File: src/rtl/dot_product_loader.sv
// dot_product_loader: upstream sequencer for the 8-element dot-product accelerator.
// Collects 16 operand words (a0..a7, b0..b7) from a valid/ready stream into packed
// A/B buses, pulses acc_start, waits for acc_done and returns the 64-bit result
// on a valid/ready response port. A clear pulse aborts at any point; an op that
// was already started is drained so the accelerator is idle before the next start.
// Optional feature macro: DOTP_LOADER_TIMEOUT_EN adds a done watchdog that
// returns an error response (r_err=1, r_data=0) after TIMEOUT_CYCLES.
module dot_product_loader #(
    parameter int N_ELEM         = 8,
    parameter int DW             = 32,
    parameter int TIMEOUT_CYCLES = 64
) (
    input  logic                 clk,
    input  logic                 rst_n,
    input  logic                 clear,
    input  logic                 s_valid,
    output logic                 s_ready,
    input  logic [DW-1:0]        s_data,
    output logic                 acc_start,
    output logic [N_ELEM*DW-1:0] acc_a,
    output logic [N_ELEM*DW-1:0] acc_b,
    input  logic                 acc_done,
    input  logic [63:0]          acc_result,
    output logic                 r_valid,
    input  logic                 r_ready,
    output logic [63:0]          r_data,
    output logic                 r_err,
    output logic                 busy
);

    localparam int              IW       = $clog2(2 * N_ELEM);
    localparam logic [IW-1:0]   LAST_IDX = IW'(2 * N_ELEM - 1);
    localparam logic [15:0]     TO_LAST  = 16'(TIMEOUT_CYCLES - 1);

    typedef enum logic [2:0] {
        S_LOAD  = 3'd0,
        S_ISSUE = 3'd1,
        S_WAIT  = 3'd2,
        S_RESP  = 3'd3,
        S_DRAIN = 3'd4
    } state_t;

    state_t              state_q, state_d;
    logic [IW-1:0]       idx_q, idx_d;
    logic                first_q, first_d;
    logic                acc_start_q, acc_start_d;
    logic                r_valid_q, r_valid_d;
    logic [63:0]         r_data_q, r_data_d;
    logic                r_err_q, r_err_d;
    logic                busy_q, busy_d;
    logic [N_ELEM*DW-1:0] acc_a_q, acc_b_q;
    logic                wr_en;
    logic                timeout;
    logic                done_seen;

    // acc_done is only trusted after the first cycle in WAIT/DRAIN, so a done
    // level left over from the previous op cannot be mistaken for this one.
    assign done_seen = acc_done & ~first_q;

`ifdef DOTP_LOADER_TIMEOUT_EN
    logic [15:0] cnt_q, cnt_d;

    // Watchdog counts cycles spent in WAIT/DRAIN, restarting on every state entry.
    always_comb begin
        cnt_d = '0;
        if ((state_d == state_q) && ((state_q == S_WAIT) || (state_q == S_DRAIN)))
            cnt_d = cnt_q + 16'd1;
    end

    // Watchdog counter register.
    always_ff @(posedge clk or negedge rst_n) begin
        if (!rst_n) cnt_q <= '0;
        else        cnt_q <= cnt_d;
    end

    assign timeout = ((state_q == S_WAIT) || (state_q == S_DRAIN)) && (cnt_q == TO_LAST);
`else
    logic unused_to;
    assign unused_to = ^TO_LAST;
    assign timeout   = 1'b0;
`endif

    // Next-state and output decode; clear takes priority over any handshake.
    always_comb begin
        state_d   = state_q;
        idx_d     = idx_q;
        wr_en     = 1'b0;
        r_valid_d = r_valid_q;
        r_data_d  = r_data_q;
        r_err_d   = r_err_q;
        unique case (state_q)
            S_LOAD: begin
                if (clear) begin
                    idx_d = '0;
                end else if (s_valid) begin
                    wr_en = 1'b1;
                    if (idx_q == LAST_IDX) begin
                        idx_d   = '0;
                        state_d = S_ISSUE;
                    end else begin
                        idx_d = idx_q + 1'b1;
                    end
                end
            end
            S_ISSUE: begin
                state_d = clear ? S_DRAIN : S_WAIT;
            end
            S_WAIT: begin
                if (clear) begin
                    state_d = S_DRAIN;
                end else if (done_seen) begin
                    r_data_d  = acc_result;
                    r_err_d   = 1'b0;
                    r_valid_d = 1'b1;
                    state_d   = S_RESP;
                end else if (timeout) begin
                    r_data_d  = '0;
                    r_err_d   = 1'b1;
                    r_valid_d = 1'b1;
                    state_d   = S_RESP;
                end
            end
            S_RESP: begin
                if (clear || r_ready) begin
                    r_valid_d = 1'b0;
                    r_err_d   = 1'b0;
                    idx_d     = '0;
                    state_d   = S_LOAD;
                end
            end
            S_DRAIN: begin
                if (done_seen || timeout) state_d = S_LOAD;
            end
            default: begin
                state_d = S_LOAD;
                idx_d   = '0;
            end
        endcase
        acc_start_d = (state_d == S_ISSUE);
        busy_d      = (state_d != S_LOAD);
        first_d     = (state_d != state_q);
    end

    // Control and response registers.
    always_ff @(posedge clk or negedge rst_n) begin
        if (!rst_n) begin
            state_q     <= S_LOAD;
            idx_q       <= '0;
            first_q     <= 1'b0;
            acc_start_q <= 1'b0;
            r_valid_q   <= 1'b0;
            r_data_q    <= '0;
            r_err_q     <= 1'b0;
            busy_q      <= 1'b0;
        end else begin
            state_q     <= state_d;
            idx_q       <= idx_d;
            first_q     <= first_d;
            acc_start_q <= acc_start_d;
            r_valid_q   <= r_valid_d;
            r_data_q    <= r_data_d;
            r_err_q     <= r_err_d;
            busy_q      <= busy_d;
        end
    end

    // Operand capture: word idx lands in A[idx] or B[idx-N_ELEM].
    always_ff @(posedge clk or negedge rst_n) begin
        if (!rst_n) begin
            acc_a_q <= '0;
            acc_b_q <= '0;
        end else if (wr_en) begin
            for (int i = 0; i < N_ELEM; i++) begin
                if (idx_q == IW'(i))          acc_a_q[i*DW +: DW] <= s_data;
                if (idx_q == IW'(i + N_ELEM)) acc_b_q[i*DW +: DW] <= s_data;
            end
        end
    end

    assign s_ready   = rst_n & (state_q == S_LOAD);
    assign acc_start = acc_start_q;
    assign acc_a     = acc_a_q;
    assign acc_b     = acc_b_q;
    assign r_valid   = r_valid_q;
    assign r_data    = r_data_q;
    assign r_err     = r_err_q;
    assign busy      = busy_q;

endmodule

File: config.mk
export PLATFORM = asap7
export DESIGN_NAME = dot_product_loader
export DESIGN_NICKNAME = d
export VERILOG_FILES = /design/src/rtl/dot_product_loader.sv
export SDC_FILE = /design/constraint.sdc
export NUM_CORES = 1
export LEC_CHECK = 0
export ABC_AREA = 1
export BUFFER_PORTS_ARGS = -buffer_cell BUFx2_ASAP7_75t_R
export CORE_ASPECT_RATIO = 1.25
export CORE_UTILIZATION = 45
export CORNER = TC
export DETAILED_ROUTE_END_ITERATION = 10
export PLACE_DENSITY_LB_ADDON = 0.25
export SETUP_SLACK_MARGIN = 50.0
export SYNTH_ARGS = -nofsm -noshare
export SYNTH_HDL_FRONTEND = slang
export SYNTH_SLANG_ARGS = --single-unit
File: constraint.sdc
# times in ps, capacitances in fF
create_clock -name clk -period 400 [get_ports clk]
set_input_delay 0 -clock clk [delete_from_list [all_inputs] [get_ports clk]]
set_output_delay 0 -clock clk [all_outputs]
set_load 3 [all_outputs]
==> results of run 1 <==
[final cells by class]
cell class	instances	area, um^2
clock buffer	43	11.68
clock inverter	14	1.764
fill	5045	416.0
inverter	629	27.73
multi-input combinational	1581	169.7
sequential	587	222.5
tap	326	9.506
tie	588	25.72
timing repair buffer	1340	102.9
[state kept, by name (all words and copies together) (netlist names)]
signal,count
acc_a,256
acc_b,256
acc_start,1
busy,1
first_q,1
idx_q,4
r_data,64
r_valid,1
state_q,3
[metrics by stage]
step	hold slack [ps]	util, %	setup WS [ps]	power [W]
finish	9.037	57.87	58.91	0.003969
global route	4.027	57.87	47.51	0.004077
CTS	0.4625	57.69	53.73	0.003968
global placement	18.88	52.21	60.47	0.002628
detailed placement	19.90	52.21	55.59	0.002636
floorplan	-21.16	-	105.1	0.002320
[how the worst max path moves through the flow]
stage / end / slack [ps] / cells after the start / from
after floorplan: acc_a[64] / 105 / 7 / idx_q[0]
after global placement: acc_b[5] / 60 / 8 / state_q[1]
after detailed placement: acc_b[5] / 56 / 8 / state_q[0]
after CTS: acc_b[5] / 54 / 8 / state_q[0]
after global routing: acc_b[7] / 48 / 8 / state_q[1]
final: acc_b[104] / 59 / 8 / state_q[1]
[cells by family after synthesis]
| group | after synthesis | share of synthesized area [%] |
|---|---|---|
| simple gates | 984 | 23.67 |
| buf+inv | 894 | 12.31 |
| compound gates | 597 | 14.26 |
| flops | 587 | 49.74 |
| other cells | 2 | 0.01955 |
[worst register-to-register path: stages (launching register included)]
cell and delay [ps]:
DFFASRHQNx1 71, NAND2x2 33, NOR3x2 37, NAND2x2 23, NOR2x1 16, BUFx6f 29
BUFx12f 67, NAND3x1 41, NAND2x1 13
[Yosys cell counts, types with 2 or more instances]
library cell and instances:
INVx1 627, DFFASRHQNx1 587, NAND2x1 495, OAI21x1 390, NAND3x1 257, AO21x1 200, BUFx2 154, NOR2x1 112
OR3x1 98, BUFx6f 36, BUFx12f 20, BUFx4f 19, BUFx3 17, BUFx5 12, NAND2x2 8, BUFx4 7
AOI21x1 6, NOR2x2 6, AND2x2 4, AND3x1 2, INVx2 2
[metal layers]
layer  share of wire (%)  GRT usage, %
M5                   4.7         4.017
M3                    48         29.18
M6                 0.044       0.02229
M7                 0.029       0.03918
M2                    32         33.54
M4                    15         4.012
[what timing repair did]
item,in CTS,in global routing
endpoints found under the hold margin,871,0
hold buffers,557,0
setup buffers,0,16
endpoints found under the setup margin,0,98
[power by group]
part           switching [W]  leakage (nW)  internal (W)
clock               0.000642          19.8      0.000634
sequential         0.0000732           104       0.00155
combinational       0.000713           337      0.000359
==> results.yml, run 1 <==
routing:
  drtIter0Drc: 634
  drt-m2-wl_mm: 4.430
  ant_nets: 0
  drc_errors: 0
  wl_m4_mm: 2.031
  routedWlPerCell_um: 2.699
  drt-total-wl_mm: 13.79
  viasPerCell: 6.920
  vias: 35350
  drt_first_pass_iters: 4
  route.m3.wl_mm: 6.665
worst_setup_path:
  cp_num_buf_inv: 2
  worst_ep_arrival_time_ps: 436
  critPathKind: "register to register"
  worstReg2RegStart: "state_q[1]"
  worstSetupEndpointType: "register"
  required_ps: 495
  max_stage_delay_ps: 71
  cp-start-kind: "register"
  crit_path_cell_trace: "NAND2x2 -> NOR3x2 -> NAND2x2 -> NOR2x1 -> BUFx6f -> BUFx12f -> NAND3x1 -> NAND2x1"
  crit_fanout: 32
  worstReg2RegEnd: "acc_b[104]"
  path_common_cell: "NAND2x2"
  reg2regPathDepth: 8
  crit_family: "simple AND/OR/NAND/NOR gates"
  ff2ff_setup_slack_ps: 59
  critPathSlowestCell: "DFFASRHQNx1"
worst_hold_path:
  min_from: "s_data[10]"
  min_path_type: "input pin to register"
  hold_path_depth: 6
  hold_path_end: "acc_b[106]"
power:
  p_leak_nw: 460.7
  irDropWorstVdd_mv: 5.198
  power_per_cell_area_nw_per_um2: 6946
placed_design:
  dp_cells: 4478
  placed_area_um2: 515.5
  hpwl_mm: 8.587
  gp_congestion: 0.5740
  portBuffers: 681
global_route:
  grt_max_degree: 98
  globalRouteOverflowTotal: 0
  grt_pass1_vias: 31310
  grtUsageTotal_pct: 14.39
  grt_pass1_wl_mm: 19.76
die:
  core_um2: 987.5
  num_rows: 130
  die_x_um: 30.20
  start_util_pct: 45.30
  die_h_um: 37.25
  die-area_um2: 1125
  io_pins: 683
cts:
  cts_buffer_depth: 3
  clock-sinks: 587
  cts_buffers: 31
  insertion_delay_ps: 105
  cts_tree: "done"
  cts_root_buf: "BUFx8"
  clk_pin_slew_ps: 19
  htreeDepth: 1
synth:
  synth_cells: 3064
  synth_area_leaders: "DFFASRHQNx1 50%, OAI21x1 10%, NAND2x1 9.7%, NAND3x1 9.2%, INVx1 6.1%"
  avgSynthCellArea_um2: 0.1460
  synth_top_cell_by_area: "DFFASRHQNx1"
  synth_top_area_share_pct: 49.74
  yosys_warnings: 1
  yosys_most_used_dff: "DFFASRHQNx1"
  syn_area_um2: 447.4
  ys_ff_latch: 587
  ys_types: 26
  async_flop_share_pct: 100.0
  synth-seq-area-share_pct: 49.74
final_layout:
  fin_cells: 5108
  layout_commonest_cell: "BUFx2"
  areaGrowthSynthToFinish_pct: 27.74
  fin_area_um2: 571.5
  layout.cells.most_common_list: "1237 x BUFx2, 623 x INVx1, 587 x DFFASRHQNx1, 587 x TIEHIx1, 495 x NAND2x1"
  final_nets: 4860
  drive_gt1_share_pct: 29.76
  diodes: 0
timing:
  fin_crit_sh_pct: 85.27
  hold_violations: 0
  min_period_ps: 341.1
  tns_ps: 0
  slew_violations: 0
  final-setup-viol-count: 0
  slew_headroom_pct: 22.42
  rsz0062_at_grt: "no"
  skew_ps: 9.559
  tightestPinTransition_ps: 248.3
  max_freq_mhz: 2932
run_status:
  status: "finished, final reports clean"
flow_run:
  cap_violations: 0
(Power assumes the default switching activity.)
==> inputs of run 2 (changes only) <==
--- a/config.mk
+++ b/config.mk
@@ -13,6 +13,7 @@
 export DETAILED_ROUTE_END_ITERATION = 10
 export PLACE_DENSITY_LB_ADDON = 0.25
 export SETUP_SLACK_MARGIN = 50.0
+export SKIP_LAST_GASP = 1
 export SYNTH_ARGS = -nofsm -noshare
 export SYNTH_HDL_FRONTEND = slang
 export SYNTH_SLANG_ARGS = --single-unit
==> constraint.sdc (replaced) <==
# times in ps, capacitances in fF
create_clock -name clk -period 400 [get_ports clk]
set_input_delay 60 -clock clk [delete_from_list [all_inputs] [get_ports clk]]
set_output_delay 60 -clock clk [all_outputs]
set_load 3 [all_outputs]
==> run 2 against run 1 <==
Effect of this change:
- the flow now finishes with violations (max-slew violations)
- sequential cell count did not move
- worst setup slack got worse by 15 ps
- die area stayed put
- highest routed layer is now M6
- clock skew rose by 0.82 ps
- critical endpoint is now acc_b[165]
- largest cell class unchanged
==> results.yml, run 2 (same netlist as run 1, synthesis figures left out) <==
worst_setup_path:
  ff2ff_setup_slack_ps: 44
  worstSetupEndpointType: "register"
  crit_fanout: 97
  required_ps: 483
  reg2regPathDepth: 8
  worstReg2RegEnd: "acc_b[165]"
  cp-start-kind: "register"
  worstReg2RegStart: "state_q[1]"
  critPathKind: "register to register"
  worst_ep_arrival_time_ps: 439
final_layout:
  drive_gt1_share_pct: 24.33
  layout.cells.most_common_list: "866 x BUFx2, 622 x INVx1, 587 x DFFASRHQNx1, 587 x TIEHIx1, 487 x NAND2x1"
  areaGrowthSynthToFinish_pct: 22.20
  diodes: 0
  final_nets: 4496
  layout_commonest_cell: "BUFx2"
  fin_area_um2: 546.7
routing:
  drt_first_pass_iters: 4
  routedWlPerCell_um: 2.635
  viasPerCell: 6.899
  drt-total-wl_mm: 12.50
  vias: 32730
  ant_nets: 0
  drtIter0Drc: 670
  drc_errors: 0
cts:
  cts_buffers: 31
  cts_tree: "done"
  htreeDepth: 1
  clock-sinks: 587
  cts_buffer_depth: 3
  clk_pin_slew_ps: 22
  cts_root_buf: "BUFx8"
  insertion_delay_ps: 106
worst_hold_path:
  hold_path_depth: 4
  min_from: "acc_result[52]"
  min_path_type: "input pin to register"
  hold_path_end: "r_data[52]"
timing:
  holdWs_ps: 5.567
  skew_ps: 10.38
  final-setup-viol-count: 0
  slew_violations: 46
  fin_crit_sh_pct: 89.11
  tns_ps: 0
  slew_headroom_pct: -7.440
  tightestPinTransition_ps: 343.8
  rsz0062_at_grt: "no"
  min_period_ps: 356.5
  fin_ws_ps: 43.54
  max_freq_mhz: 2805
  hold_violations: 0
run_status:
  status: "finished, violations left"
  failed_checks: "max-slew violations"
placed_design:
  portBuffers: 681
  gp_congestion: 0.5831
  place_ws_ps: 48.53
  hpwl_mm: 8.718
  placed_area_um2: 517.0
die:
  io_pins: 683
  start_util_pct: 45.30
  die_x_um: 30.20
  die-area_um2: 1125
  num_rows: 130
  die_h_um: 37.25
  core_um2: 987.5
global_route:
  grt_pass1_wl_mm: 18.02
  grtUsageTotal_pct: 13.00
  grt_max_degree: 107
  globalRouteOverflowTotal: 0
  grt_pass1_vias: 28790
power:
  irDropWorstVdd_mv: 5.001
  p_leak_nw: 433.7
  power_per_cell_area_nw_per_um2: 7098
flow_run:
  cap_violations: 0
-- run 2: report_power, final --
part	total [W]	internal [W]	switching, W
clock network	0.00124	0.000581	0.000662
logic	0.00102	0.000321	0.000698
registers	0.00162	0.00155	0.0000717
-- run 2: worst max-delay path: stages, from the launching register on --
cell and delay, ps:
DFFASRHQNx1 62, BUFx3 24, NAND2x2 15, NOR3x2 25, BUFx6f 24, NAND2x2 10, BUFx10 32, OR3x1 61
NAND2x1 15
-- run 2: timing repair --
action,CTS,global route
pin swaps,0,6
cloned,0,0
setup buffers,2,9
endpoints found under the hold margin,132,19
hold buffers,166,19
gates resized for setup,0,22
endpoints found under the setup margin,1,108
-- run 2: metal layers --
metal  up-vias  GRT usage (%)  wire length [um]
M7           -              0                 0
M6           0              0                 3
M5           2          2.762               466
M4         459          4.002              1800
M3        2613          25.93              6006
M2       18320          31.35              4226
M1       11340              -                 -
-- run 2: how the worst max path moves through the flow --
stage | start | endpoint | slack, ps
detailed placement | clear | acc_a[19] | 49
global route | state_q[0] | s_ready | 50
finish | state_q[1] | acc_b[165] | 44
global placement | clear | acc_a[110] | 53
CTS | idx_q[3] | acc_a[145] | 52
floorplan | idx_q[0] | acc_a[64] | 105
-- run 2: stage by stage --
stage               instances  utilization [%]  power [W]
CTS                      4716            54.97   0.003888
finish                   4744            55.36   0.003880
floorplan                3650                -   0.002320
global placement         4491            52.36   0.002639
detailed placement       4491            52.36   0.002647
global route             4744            55.36   0.003991
-- run 2: final cells by class --
type	instances	area [um^2]
fill	5220	440.8
sequential	587	222.5
multi-input combinational	1581	171.0
timing repair buffer	976	76.68
inverter	629	27.75
tie	588	25.72
clock buffer	36	10.37
tap	326	9.506
clock inverter	21	3.164
==> inputs of run 3 (changes only) <==
--- a/config.mk
+++ b/config.mk
@@ -12,6 +12,7 @@
 export CORNER = TC
 export DETAILED_ROUTE_END_ITERATION = 10
 export PLACE_DENSITY_LB_ADDON = 0.25
+export RECOVER_POWER = 50
 export SETUP_SLACK_MARGIN = 50.0
 export SKIP_LAST_GASP = 1
 export SYNTH_ARGS = -nofsm -noshare
==> run 3 against run 2 <==
Effect of this change:
- the run ends with max-capacitance violations, max-slew violations unresolved
- sequential power barely moved
- combinational power hardly changed
- power about the same
- largest power group unchanged
- highest routed layer unchanged
==> results.yml, run 3 (same netlist as run 1, synthesis figures left out) <==
run_status:
  status: "finished, violations left"
  failed_checks: "max-capacitance violations, max-slew violations"
cts:
  cts_root_buf: "BUFx8"
  clock-sinks: 587
  cts_buffers: 31
  htreeDepth: 1
  cts_tree: "done"
  cts_buffer_depth: 3
  insertion_delay_ps: 107
  clk_pin_slew_ps: 23
die:
  start_util_pct: 45.30
  io_pins: 683
  die-area_um2: 1125
  core_um2: 987.5
  die_x_um: 30.20
  num_rows: 130
  die_h_um: 37.25
worst_hold_path:
  hold_path_depth: 4
  min_path_type: "input pin to register"
  min_from: "acc_result[52]"
final_layout:
  diodes: 0
  seqCellArea_um2: 222.5
  fillers: 5239
  multi_input_area_um2: 170.7
  drive_gt1_share_pct: 24.24
  layout_commonest_cell: "BUFx2"
  fin_cells: 4744
  final_nets: 4496
  areaGrowthSynthToFinish_pct: 21.95
  layout.cells.most_common_list: "883 x BUFx2, 622 x INVx1, 587 x DFFASRHQNx1, 587 x TIEHIx1, 490 x NAND2x1"
routing:
  routedWlPerCell_um: 2.645
  drc_errors: 0
  vias: 32920
  drt-total-wl_mm: 12.55
  drt_first_pass_iters: 5
  ant_nets: 0
  viasPerCell: 6.938
  drtIter0Drc: 703
power:
  internal-power_w: 0.002447
  switching_share_pct: 36.92
  power_per_cell_area_nw_per_um2: 7113
  p_switching_w: 0.001433
  p_leak_nw: 431.8
  irDropWorstVdd_mv: 5.022
  clockPowerShare_pct: 32.1
  p_comb_share_pct: 26.2
  seqPwrFrac_pct: 41.7
worst_setup_path:
  worstSetupStartpoint: "state_q[1]"
  reg2regPathDepth: 8
  crit_fanout: 97
  worstReg2RegStart: "state_q[1]"
  ff2ff_setup_slack_ps: 18
  required_ps: 483
  critPathKind: "register to register"
  worstSetupEndpointType: "register"
  cp-start-kind: "register"
  worst_ep_arrival_time_ps: 466
timing:
  rsz0062_at_grt: "no"
  min_period_ps: 382.5
  skew_ps: 9.920
  slew_violations: 272
  tightestPinTransition_ps: 551.9
  slew_headroom_pct: -72.48
  fin_crit_sh_pct: 95.62
  tns_ps: 0
  max_freq_mhz: 2615
  hold_violations: 0
  final-setup-viol-count: 0
global_route:
  grtUsageTotal_pct: 13.00
  grt_pass1_vias: 28790
  globalRouteOverflowTotal: 0
  grt_max_degree: 107
  grt_pass1_wl_mm: 18.02
placed_design:
  dp_cells: 4491
  gp_congestion: 0.5831
  portBuffers: 681
  hpwl_mm: 8.718
flow_run:
  cap_violations: 1
-- run 3: area by class of cell --
type	count	share of cell area, %
clock buffers	36	1.900
multi-input cells	1581	31.29
repair buffers	976	13.91
clock inverters	21	0.5799
inverters	629	5.085
well taps	326	1.742
tie cells	588	4.714
flip-flops and latches	587	40.78
-- run 3: what timing repair did --
action | 4_1_cts | 5_1_grt
setup endpoints to repair | 1 | 108
hold buffers | 166 | 19
pin swaps | 0 | 6
resized for setup | 0 | 22
setup buffers | 2 | 9
endpoints found under the hold margin | 132 | 19
-- run 3: worst max-delay path, stage by stage (launching register included) --
cell	delay, ps
DFFASRHQNx1	62
BUFx3	22
NAND2x1	18
NOR3x1	40
BUFx6f	29
NAND2x2	11
BUFx10	32
OR3x1	63
NAND2x1	15
-- run 3: final timing paths --
path / end
worst max-delay path: acc_b[165]
worst min register to register: acc_a[146]
max in group asynchronous: acc_b[168]
worst max register to register: acc_b[165]
min in group asynchronous: acc_start
worst min-delay path: r_data[52]
-- run 3: routing by layer --
metal  vias to the layer above  routed length [um]  global-route usage, %
M1                       11340                   -                      -
M2                       18450                4248                  31.35
M3                        2661                6038                  25.93
M4                         461                1794                  4.002
M5                           6                 464                  2.762
M6                           0                   3                      0
M7                           -                   0                      0
-- run 3: stage by stage --
step	cell area (um^2)	hold WS [ps]	setup slack, ps	utilization [%]	total power [W]
finish	545.6	4.643	17.52	55.25	0.003881
global route	545.6	-0.03250	27.60	55.25	0.003990
CTS	542.8	0.2092	51.98	54.97	0.003888
detailed placement	517.0	56.71	48.53	52.36	0.002647
global placement	517.0	56.59	53.35	52.36	0.002639
floorplan	473.0	38.84	105.1	-	0.002320
-- run 3: power groups by stage --
stage               Combinational, W  Clock (W)  Sequential [W]
global route                 0.00107    0.00130         0.00163
detailed placement          0.000989          0         0.00166
finish                       0.00102    0.00124         0.00162
global placement            0.000983          0         0.00166
CTS                          0.00102    0.00125         0.00162
floorplan                   0.000673          0         0.00165
